`config.mk`:
```
export PLATFORM = ihp-sg13g2
export DESIGN_NAME = chunk_deserializer_flat
export DESIGN_NICKNAME = d
export VERILOG_FILES = /design/src/rtl/chunk_deserializer_if.sv /design/src/rtl/chunk_deserializer.sv /design/src/flat_wrapper.sv
export SDC_FILE = /design/constraint.sdc
export NUM_CORES = 1
export LEC_CHECK = 0
export BUFFER_PORTS_ARGS = -buffer_cell sg13g2_buf_2
export CORE_MARGIN = 20
export CORE_UTILIZATION = 25
export CTS_BUF_LIST = sg13g2_buf_8
export DETAILED_ROUTE_END_ITERATION = 8
export HOLD_SLACK_MARGIN = 0.1
export MAX_ROUTING_LAYER = Metal4
export SLEW_MARGIN = 30
export SYNTH_ARGS = -nofsm -noshare
export SYNTH_HDL_FRONTEND = slang
export SYNTH_SLANG_ARGS = --single-unit
```
`constraint.sdc`:
```
create_clock -name Clock -period 1.33 [get_ports Clock]
set_input_delay 0.133 -clock Clock [delete_from_list [all_inputs] [get_ports Clock]]
set_output_delay 0.133 -clock Clock [all_outputs]
set_load 0.02 [all_outputs]
```
`src/rtl/chunk_deserializer_if.sv`:
```
// chunk_deserializer_if
//   Bundles the chunk-serial input side and the word output side of
//   chunk_deserializer.
//   slave  : the deserializer's view (receives chunks, produces words).
//   master : the surrounding logic's view (sends chunks, consumes words).
//   Signals:
//     SIn/SInValid/SInReady   chunk stream, MS chunk first
//     Clear                   discard partially assembled word
//     POut/POutValid/POutAck  completed word with valid/ack handshake
//     Count                   chunks accepted toward current word
interface chunk_deserializer_if #(
   parameter int pwidth = 32,
   parameter int swidth = 8
);
   localparam int N  = pwidth / swidth;
   localparam int CW = (N > 1) ? $clog2(N) : 1;

   logic [swidth-1:0] SIn;
   logic              SInValid;
   logic              SInReady;
   logic              Clear;
   logic [pwidth-1:0] POut;
   logic              POutValid;
   logic              POutAck;
   logic [CW-1:0]     Count;

   modport slave (
      input  SIn, SInValid, Clear, POutAck,
      output SInReady, POut, POutValid, Count
   );

   modport master (
      output SIn, SInValid, Clear, POutAck,
      input  SInReady, POut, POutValid, Count
   );
endinterface

```
`src/rtl/chunk_deserializer.sv`:
```
// chunk_deserializer
//   Collects swidth-bit chunks (most-significant chunk first) into
//   pwidth-bit words. A finished word sits in a register under a
//   valid/ack handshake; the only backpressure is on a completing chunk
//   that would overwrite a word nobody has taken yet.
//   Ports:
//     Clock  rising-edge system clock
//     Reset  synchronous, active-high; clears everything
//     bus    chunk_deserializer_if.slave (SIn/SInValid/SInReady, Clear,
//            POut/POutValid/POutAck, Count)
module chunk_deserializer #(
   parameter int pwidth = 32,
   parameter int swidth = 8
) (
   input  logic                    Clock,
   input  logic                    Reset,
   chunk_deserializer_if.slave     bus
);
   localparam int N     = pwidth / swidth;
   localparam int CW    = (N > 1) ? $clog2(N) : 1;
   localparam int ACC_W = (N > 1) ? (pwidth - swidth) : swidth;

   generate
      if ((pwidth % swidth) != 0 || N < 2) begin : g_cfg_err
         $error("chunk_deserializer: pwidth must be a multiple of swidth with pwidth/swidth >= 2");
      end
   endgenerate

   logic [ACC_W-1:0]  acc_q, acc_d;
   logic [CW-1:0]     count_q, count_d;
   logic [pwidth-1:0] pout_q, pout_d;
   logic              pvalid_q, pvalid_d;

   logic last_chunk;
   logic ready;
   logic accept;
   logic complete;

   assign last_chunk = (count_q == CW'(N - 1));
   // Only a completing chunk can be stalled, and an ack this cycle frees
   // the output register, hence the combinational path from POutAck.
   assign ready      = !(last_chunk && pvalid_q && !bus.POutAck);
   assign accept     = bus.SInValid && ready && !bus.Clear;
   assign complete   = accept && last_chunk;

   always_comb begin
      acc_d    = acc_q;
      count_d  = count_q;
      pout_d   = pout_q;
      pvalid_d = pvalid_q;

      if (bus.Clear) begin
         acc_d   = '0;
         count_d = '0;
      end else if (accept) begin
         if (last_chunk) begin
            pout_d  = {acc_q, bus.SIn};
            count_d = '0;
         end else begin
            // Keeping the low ACC_W bits of {acc, SIn} shifts the new chunk
            // in at the bottom; also correct for N == 2 where acc is one chunk.
            acc_d   = ACC_W'({acc_q, bus.SIn});
            count_d = count_q + CW'(1);
         end
      end

      // A completion in the same cycle as an ack replaces the acked word.
      if (complete)
         pvalid_d = 1'b1;
      else if (bus.POutAck)
         pvalid_d = 1'b0;
   end

   always_ff @(posedge Clock) begin
      if (Reset) begin
         acc_q    <= '0;
         count_q  <= '0;
         pout_q   <= '0;
         pvalid_q <= 1'b0;
      end else begin
         acc_q    <= acc_d;
         count_q  <= count_d;
         pout_q   <= pout_d;
         pvalid_q <= pvalid_d;
      end
   end

   assign bus.SInReady  = ready;
   assign bus.POut      = pout_q;
   assign bus.POutValid = pvalid_q;
   assign bus.Count     = count_q;
endmodule

```
`src/flat_wrapper.sv`:
```
// flat-port wrapper written by rule: the top's interface ports become plain ports
module chunk_deserializer_flat 
#(
   parameter int pwidth = 32,
   parameter int swidth = 8
)
  (Clock, Reset, bus_SIn, bus_SInValid, bus_Clear, bus_POutAck, bus_SInReady, bus_POut, bus_POutValid, bus_Count);
  chunk_deserializer_if #(.pwidth(pwidth), .swidth(swidth)) bus_i ();
  input  logic Clock;
  input  logic Reset;
  input wire logic [$bits(bus_i.SIn)-1:0] bus_SIn;
  input wire logic [$bits(bus_i.SInValid)-1:0] bus_SInValid;
  input wire logic [$bits(bus_i.Clear)-1:0] bus_Clear;
  input wire logic [$bits(bus_i.POutAck)-1:0] bus_POutAck;
  output wire logic [$bits(bus_i.SInReady)-1:0] bus_SInReady;
  output wire logic [$bits(bus_i.POut)-1:0] bus_POut;
  output wire logic [$bits(bus_i.POutValid)-1:0] bus_POutValid;
  output wire logic [$bits(bus_i.Count)-1:0] bus_Count;
  assign bus_i.SIn = bus_SIn;
  assign bus_i.SInValid = bus_SInValid;
  assign bus_i.Clear = bus_Clear;
  assign bus_i.POutAck = bus_POutAck;
  assign bus_SInReady = bus_i.SInReady;
  assign bus_POut = bus_i.POut;
  assign bus_POutValid = bus_i.POutValid;
  assign bus_Count = bus_i.Count;
  chunk_deserializer #(.pwidth(pwidth), .swidth(swidth)) u_core (.Clock(Clock), .Reset(Reset), .bus(bus_i));
endmodule
```
==> results.yml, run 1 <==
pwr:
  p_leak_nw: 862
  comb_power_share_pct: 2.9
  power_density_nw_per_um2: 612
  p_int_mw: 3.39
  finalPower_mw: 3.98
  swShare_pct: 14.7
  switchingPower_mw: 0.587
  clock_power_share_pct: 36.3
  seqPwrFrac_pct: 60.7
  irDropWorstVdd_mv: 13.0
yosys:
  synth_area_leader_cell: "dfrbpq_1"
  synth.most_common_cell: "nor2b_1"
  synthCells: 268
  synth_common_cells: "nor2b_1, dfrbpq_1, mux2_1"
  yosysSeqAreaShare_pct: 56.8
  synthFlopType: "dfrbpq_1"
  synth_top_area_share_pct: 56.8
  synth_area_um2: 5090
  ys_top_cells_by_area: "dfrbpq_1, nor2b_1, mux2_1"
  synth_cell_type_count: 19
  syn_avg_cell_area_um2: 19.0
  synth_seq_cells: 59
  yosysWarnings: 1
sta:
  clock.fmax_ghz: 0.873
  hold_ws_ns: 0.110
  min_period_over_period_pct: 86.1
  final.min_clock_period_ns: 1.15
  clock_skew_ns: 0.00442
  setup_slack_ns: 0.184
  hold_viol: 0
  drv_fanout: 1
  setup-violations-final: 0
  drv_slew: 0
  setup_tns_ns: 0
  tightest_slew_ns: 0.237
  rsz0062_at_grt: "no"
  slew_headroom_pct: 90.5
min_path:
  hold_path_end: "u_core.acc_q[5]"
  worstHoldStart: "bus_SIn[5]"
  hp-class: "in -> reg"
  min_path_cells: 3
clocking:
  clock_latency_ns: 0.22
  ctsLongestPathBuffers: 2
  h-tree-depth: 4
  cts_tree: "done"
  cts-buffers-inserted: 17
  path_clk_slew_ns: 0.03
  cts.sinks: 59
  root_buffer: "buf_8"
drt:
  drc: 0
  dr.pass1.iters: 4
  vias_per_cell: 5.25
  drt_iter0_markers: 81
  routedWlPerCell_um: 23.3
  vias: 2178
  wirelength_mm: 9.67
  postRouteAntennaNets: 0
worst_setup_path:
  cp_max_fo: 7
  rr_endpoint: "u_core.bus.POut[12]"
  cp-start-kind: "register"
  cp_slowest_cell: "dfrbpq_1"
  reg2reg_from: "u_core.bus.Count[0]"
  reg2reg_slack_ns: 0.23
  cp_data_arrival_time_ns: 1.01
  worstPathCellList: "and2_1 > buf_1 > nand2_1 > buf_2"
  endpoint_kind: "primary output"
  reg2regPathDepth: 5
  critPathRequiredTime_ns: 1.20
  path_class: "reg -> out"
  critPathMaxStageDelay_ns: 0.23
placed_design:
  place.gp.congestion: 0.634
  pre_cts_slack_ns: 0.237
  numPortBuffers: 48
  placedInstanceArea_um2: 6000
  hpwl_mm: 7.73
  dp_cells: 388
die:
  nWellTaps: 0
  die_x_um: 183
  dieArea_um2: 33400
  core_area_um2: 19900
  rows: 37
  start_util_pct: 25.6
  die_h_um: 183
  ios: 49
layout:
  n_antenna_cell: 0
  final_area_um2: 6510
  utilization_pct: 32.8
  fin_cells: 415
  syn2layout_area_growth_pct: 27.8
  drive_gt1_share_pct: 17.1
  nets: 425
global_routing:
  antenna_found_initial: 0
  gr-total-overflow: 0
  grt_max_degree: 17
  grt_usage_pct: 5.67
  grt_pass1_wl_mm: 15.1
  grt_pass1_vias: 2404
outcome:
  violations: "max-fanout violations"
  status: "complete, but fails checks"
run:
  drv_cap: 0
## power groups by stage
stage	Clock (mW)	Sequential, mW	Combinational (mW)
after global placement	0	2.44	0.103
final	1.45	2.42	0.117
after detailed placement	0	2.44	0.105
after floorplan	0	2.44	0.0685
after CTS	1.48	2.42	0.115
after global routing	1.56	2.42	0.132
## state kept, by name (all words and copies together) (netlist names)
signal	flops
u_core.bus.Count	2
u_core.bus.POut	32
u_core.acc_q	24
u_core.bus.POutValid	1
## layout by cell type (no fill, tap or decap)
cell type / Yosys / layout
o21ai_1: 24 / 24
dfrbpq_1: 59 / 59
nand2_1: 2 / 2
tiehi: 1 / 59
nor3_2: 1 / 1
nor2b_1: 66 / 66
nand2b_1: 1 / 1
or2_1: 1 / 1
nand3_1: 24 / 24
buf_1: 19 / 34
and2_1: 1 / 1
buf_2: 1 / 52
inv_1: 0 / 5
a21oi_1: 27 / 27
dlygate4sd3_1: 0 / 5
buf_8: 3 / 17
nand2_2: 1 / 1
nor2_1: 2 / 2
mux2_1: 32 / 32
nor3_1: 2 / 2
## cells by family (layout without fill, tap and decap cells)
logic type | Yosys count | after routing | share of synthesized area [%]
and+or+nand+nor | 101 | 101 | 18.0
DFF | 59 | 59 | 56.8
AOI/OAI and AO/OA | 51 | 51 | 9.09
muxes | 32 | 32 | 11.4
buffers and inverters | 24 | 113 | 4.56
other | 1 | 59 | 0.143
## layout make-up
class,count,area [um2]
tie cells,59,428
clock buffers,17,401
clock inverters,5,27.2
multi-input cells,184,1960
flip-flops and latches,59,2890
fillers,1316,13400
repair buffers,91,800
## worst max-delay path by stage
stage / start / end / slack, ns / cells past startpoint
2_1_floorplan: u_core.bus.Count[0] / u_core.bus.POut[10] / 0.23 / 4
3_3_place_gp: bus_Clear / u_core.bus.POut[26] / 0.29 / 6
3_5_place_dp: u_core.bus.Count[0] / u_core.bus.POut[12] / 0.24 / 5
4_1_cts: u_core.bus.Count[0] / bus_SInReady / 0.17 / 4
5_1_grt: u_core.bus.Count[0] / bus_SInReady / 0.10 / 4
6_report: u_core.bus.Count[0] / bus_SInReady / 0.18 / 4
## critical path, delay by kind of cell, from the launching register on
| kind | cells | cell delay, ns |
|---|---|---|
| buffers and inverters | 2 | 0.29 |
| and+or+nand+nor | 2 | 0.27 |
| DFF | 1 | 0.23 |
## what timing repair did
action                                  CTS  global route
hold buffers                              5             0
hold endpoints to repair                  5             0
resized for setup                         0             0
setup buffers                             0             0
endpoints found under the setup margin    0             0
## metal layers
layer	GRT usage, %	share of wire, %	wire length, um
Metal5	-	0	0
Metal4	0	0.88	85
Metal3	7.06	48	4610
Metal2	9.52	51	4970
Note: power is estimated with default switching activity, not from simulation.
==> inputs of run 2 (changes only) <==
- CORE_UTILIZATION: 25 -> 26
==> run 2 against run 1 <==
  * The flow still finishes with violations (max-fanout violations)
  * Clock power barely moved
  * Wire length rose by 1.6%
  * Sequential power barely moved
  * Die area fell by 3.0%
  * Critical path depth rose by 2
  * Register-to-register slack got worse by 0.06 ns
  * Worst hold slack got worse by 0.0034 ns
  * Sequential cell count did not move
  * Via count fell by 1.3%
  * Clock skew fell by 0.0014 ns
  * Largest power group unchanged
  * Highest routed layer unchanged
==> results.yml, run 2 (synthesis results as in run 1) <==
worst_setup_path:
  rr_endpoint: "u_core.bus.POut[19]"
  reg2reg_from: "u_core.bus.Count[0]"
  crit_family: "buffers and inverters"
  critPathRequiredTime_ns: 1.43
  cp-start-kind: "primary input"
  worstSetupStartpoint: "bus_SInValid"
  worstPathCellList: "dlygate4sd3_1 > buf_2 > nand2b_1 > nor3_2 > buf_1 > mux2_1"
  path_class: "in -> reg"
  cp_slowest_cell: "dlygate4sd3_1"
  reg2regPathDepth: 4
  path_buf_inv: 3
  endpoint_kind: "register"
  reg2reg_slack_ns: 0.17
  critPathMaxStageDelay_ns: 0.35
  cp_data_arrival_time_ns: 1.33
  cp_max_fo: 8
layout:
  drive_gt1_share_pct: 18.0
  final_common_cell: "nor2b_1"
  seqCellArea_um2: 2890
  multi_input_area_um2: 1960
  num-fill-cells: 1249
  nets: 421
  n_antenna_cell: 0
  final_cell_mix: "nor2b_1, dfrbpq_1, tiehi"
  syn2layout_area_growth_pct: 27.7
  largest_register_ff_count: 32
sta:
  clock.fmax_ghz: 0.814
  min_period_over_period_pct: 92.4
  setup_slack_ns: 0.101
  setup-violations-final: 0
  drv_fanout: 1
  drv_slew: 0
  tightest_slew_ns: 0.226
  hold_viol: 0
  final.min_clock_period_ns: 1.23
  hold_ws_ns: 0.106
  clock_skew_ns: 0.00302
  rsz0062_at_grt: "no"
  setup_tns_ns: 0
  slew_headroom_pct: 91.0
placed_design:
  pre_cts_slack_ns: 0.149
  place.gp.congestion: 0.630
  numPortBuffers: 48
  hpwl_mm: 7.77
outcome:
  status: "complete, but fails checks"
  violations: "max-fanout violations"
die:
  rows: 36
  start_util_pct: 26.8
  core_area_um2: 19000
  die_x_um: 180
  nWellTaps: 0
  die_h_um: 180
  ios: 49
  dieArea_um2: 32400
min_path:
  hold_path_end: "u_core.acc_q[1]"
  hp-class: "in -> reg"
  min_path_cells: 3
  worstHoldStart: "bus_SIn[1]"
drt:
  vias: 2150
  dr.pass1.iters: 4
  drt_iter0_markers: 66
  wirelength_mm: 9.82
  postRouteAntennaNets: 0
  drc: 0
  routedWlPerCell_um: 23.9
  vias_per_cell: 5.23
clocking:
  path_clk_slew_ns: 0.03
  cts_setup_buffers: 0
  cts_tree: "done"
  cts-buffers-inserted: 17
  clock_latency_ns: 0.22
  cts.sinks: 59
  root_buffer: "buf_8"
  ctsLongestPathBuffers: 2
  h-tree-depth: 4
global_routing:
  grt_max_degree: 17
  gr-total-overflow: 0
  antenna_found_initial: 0
  grt_usage_pct: 6.09
  grt_pass1_vias: 2394
  grt_pass1_wl_mm: 15.5
pwr:
  power_density_nw_per_um2: 613
  irDropWorstVdd_mv: 11.0
  p_leak_nw: 808
run:
  drv_cap: 0
-- run 2: report_power, final --
part,switching (mW),internal (mW)
registers,0.00456,2.41
clock network,0.511,0.938
logic,0.0759,0.0427
-- run 2: timing repair --
| item | 4_1_cts | 5_1_grt |
|---|---|---|
| hold endpoints to repair | 3 | 2 |
| hold buffers | 3 | 2 |
| endpoints found under the setup margin | 0 | 2 |
| resized for setup | 0 | 1 |
-- run 2: tightest hold or removal path, stage by stage --
cell     delay (ns)
buf_2          0.06
nand3_1        0.04
a21oi_1        0.05
-- run 2: final cells by class --
class	count	share of cell area, %
sequential	59	44.5
multi-input combinational	184	30.2
timing repair buffer	87	12.1
tie	59	6.59
clock buffer	17	6.17
clock inverter	5	0.419
-- run 2: how the worst max path moves through the flow --
stage                          endpoint  slack [ns]  cells past startpoint
floorplan           u_core.bus.POut[10]        0.23                      4
finish              u_core.bus.POut[19]        0.10                      6
global route        u_core.bus.POut[30]       0.007                      6
global placement    u_core.bus.POut[18]        0.19                      4
CTS                    u_core.acc_q[14]        0.06                      6
detailed placement  u_core.bus.POut[23]        0.15                      4
-- run 2: layer usage --
layer,global-route usage (%),wire [um],vias to the layer above
Metal4,0,84,0
Metal2,10.7,5280,942
Metal1,-,-,1181
Metal5,-,0,-
Metal3,7.20,4460,27
-- run 2: stage by stage --
stage	power, mW	cells	utilization, %	area (um2)
finish	3.99	411	34.2	6500
global route	4.10	411	34.2	6500
CTS	4.01	409	34.0	6460
detailed placement	2.54	384	31.5	5990
global placement	2.54	384	31.5	5990
floorplan	2.51	326	-	5510
==> inputs of run 3 (changes only) <==
- REMOVE_ABC_BUFFERS: not set -> 1
==> run 3 against run 2 <==
  * The flow still finishes with violations (max-fanout violations)
  * Critical path type is now reg -> reg
  * Highest routed layer unchanged
  * Largest cell class unchanged
  * Maximum frequency up 14%
  * Critical path depth fell by 1
  * Worst hold slack improved by 0.011 ns
  * Combinational power hardly changed
  * Global-route usage shrank 0.22 points
  * Setup slack better by 0.15 ns
==> results.yml, run 3 (synthesis results as in run 1) <==
outcome:
  status: "complete, but fails checks"
  violations: "max-fanout violations"
sta:
  hold_ws_ns: 0.117
  setup_tns_ns: 0
  setup-violations-final: 0
  final.min_clock_period_ns: 1.08
  slew_headroom_pct: 86.9
  hold_viol: 0
  drv_fanout: 1
  clock.fmax_ghz: 0.925
  setup_slack_ns: 0.249
  tightest_slew_ns: 0.328
  clock_skew_ns: 0.00303
  drv_slew: 0
  rsz0062_at_grt: "no"
  min_period_over_period_pct: 81.3
clocking:
  cts-hold-fix-buffers: 8
  ctsLongestPathBuffers: 2
  path_clk_slew_ns: 0.03
  h-tree-depth: 4
  cts_repair_resize_count: 0
  cts_setup_buffers: 0
  cts_tree: "done"
  root_buffer: "buf_8"
  cts.sinks: 59
  clock_latency_ns: 0.22
  cts-buffers-inserted: 17
drt:
  vias: 2127
  drt_iter0_markers: 77
  wl_metal3_mm: 4.32
  drc: 0
  postRouteAntennaNets: 0
  wl_metal2_mm: 5.01
  vias_per_cell: 5.11
  wl_metal4_um: 63
  routedWlPerCell_um: 22.6
  wirelength_mm: 9.40
  dr.pass1.iters: 4
worst_setup_path:
  endpoint_kind: "register"
  path_class: "reg -> reg"
  critPathRequiredTime_ns: 1.43
  cp-start-kind: "register"
  cp_max_fo: 8
  cp_data_arrival_time_ns: 1.18
placed_design:
  pre_cts_slack_ns: 0.195
  hpwl_mm: 7.25
  dp_cells: 386
  place.gp.congestion: 0.623
  placedInstanceArea_um2: 5990
  numPortBuffers: 48
run:
  drv_cap: 0
layout:
  drive_gt1_share_pct: 17.1
  utilization_pct: 34.5
  final_cell_mix: "nor2b_1, dfrbpq_1, tiehi"
  n_antenna_cell: 0
  final_common_cell: "nor2b_1"
  nets: 426
  fin_cells: 416
  largest_register_ff_count: 32
  final_area_um2: 6550
  syn2layout_area_growth_pct: 28.6
pwr:
  finalPower_mw: 3.98
  p_leak_nw: 803
  power_density_nw_per_um2: 608
  irDropWorstVdd_mv: 10.9
global_routing:
  antenna_found_initial: 0
  grt_usage_pct: 5.86
  grt_pass1_vias: 2412
  gr-total-overflow: 0
  grt_max_degree: 17
  grt_pass1_wl_mm: 14.9
die:
  die_h_um: 180
  ios: 49
  rows: 36
  dieArea_um2: 32400
  core_area_um2: 19000
  nWellTaps: 0
  die_x_um: 180
  start_util_pct: 26.8
min_path:
  hp-class: "in -> reg"
## run 3: worst paths after layout
kind,startpoint,endpoint,slack (ns),depth (start not counted)
setup / recovery,u_core.bus.Count[0],u_core.bus.POut[30],0.25,5
hold / removal,bus_SInValid,u_core.bus.Count[0],0.12,3
setup reg to reg,u_core.bus.Count[0],u_core.bus.POut[30],0.25,5
hold reg to reg,u_core.acc_q[21],u_core.acc_q[21],0.31,2
## run 3: final cells by class
type	count	area, um2
repair buffers	92	840
tie cells	59	428
clock inverters	5	27.2
fillers	1262	12500
multi-input cells	184	1960
flip-flops and latches	59	2890
clock buffers	17	401
## run 3: worst max-delay path, stage by stage, from the launching register on
cell	delay [ns]
dfrbpq_1	0.23
nand2_2	0.10
nor3_2	0.12
buf_4	0.15
buf_2	0.16
mux2_1	0.19
## run 3: metal layers
metal	track usage [%]	part of all wire, %	up-vias
Metal3	7.06	46	12
Metal4	0	0.67	0
Metal1	-	-	1197
Metal5	-	0	-
Metal2	10.2	53	918
## run 3: where the power goes
part | internal, mW | total, mW | switching (mW)
clock | 0.938 | 1.45 | 0.507
combinational | 0.0458 | 0.122 | 0.0765
sequential | 2.41 | 2.42 | 0.00398
total | 3.40 | 3.98 | 0.588
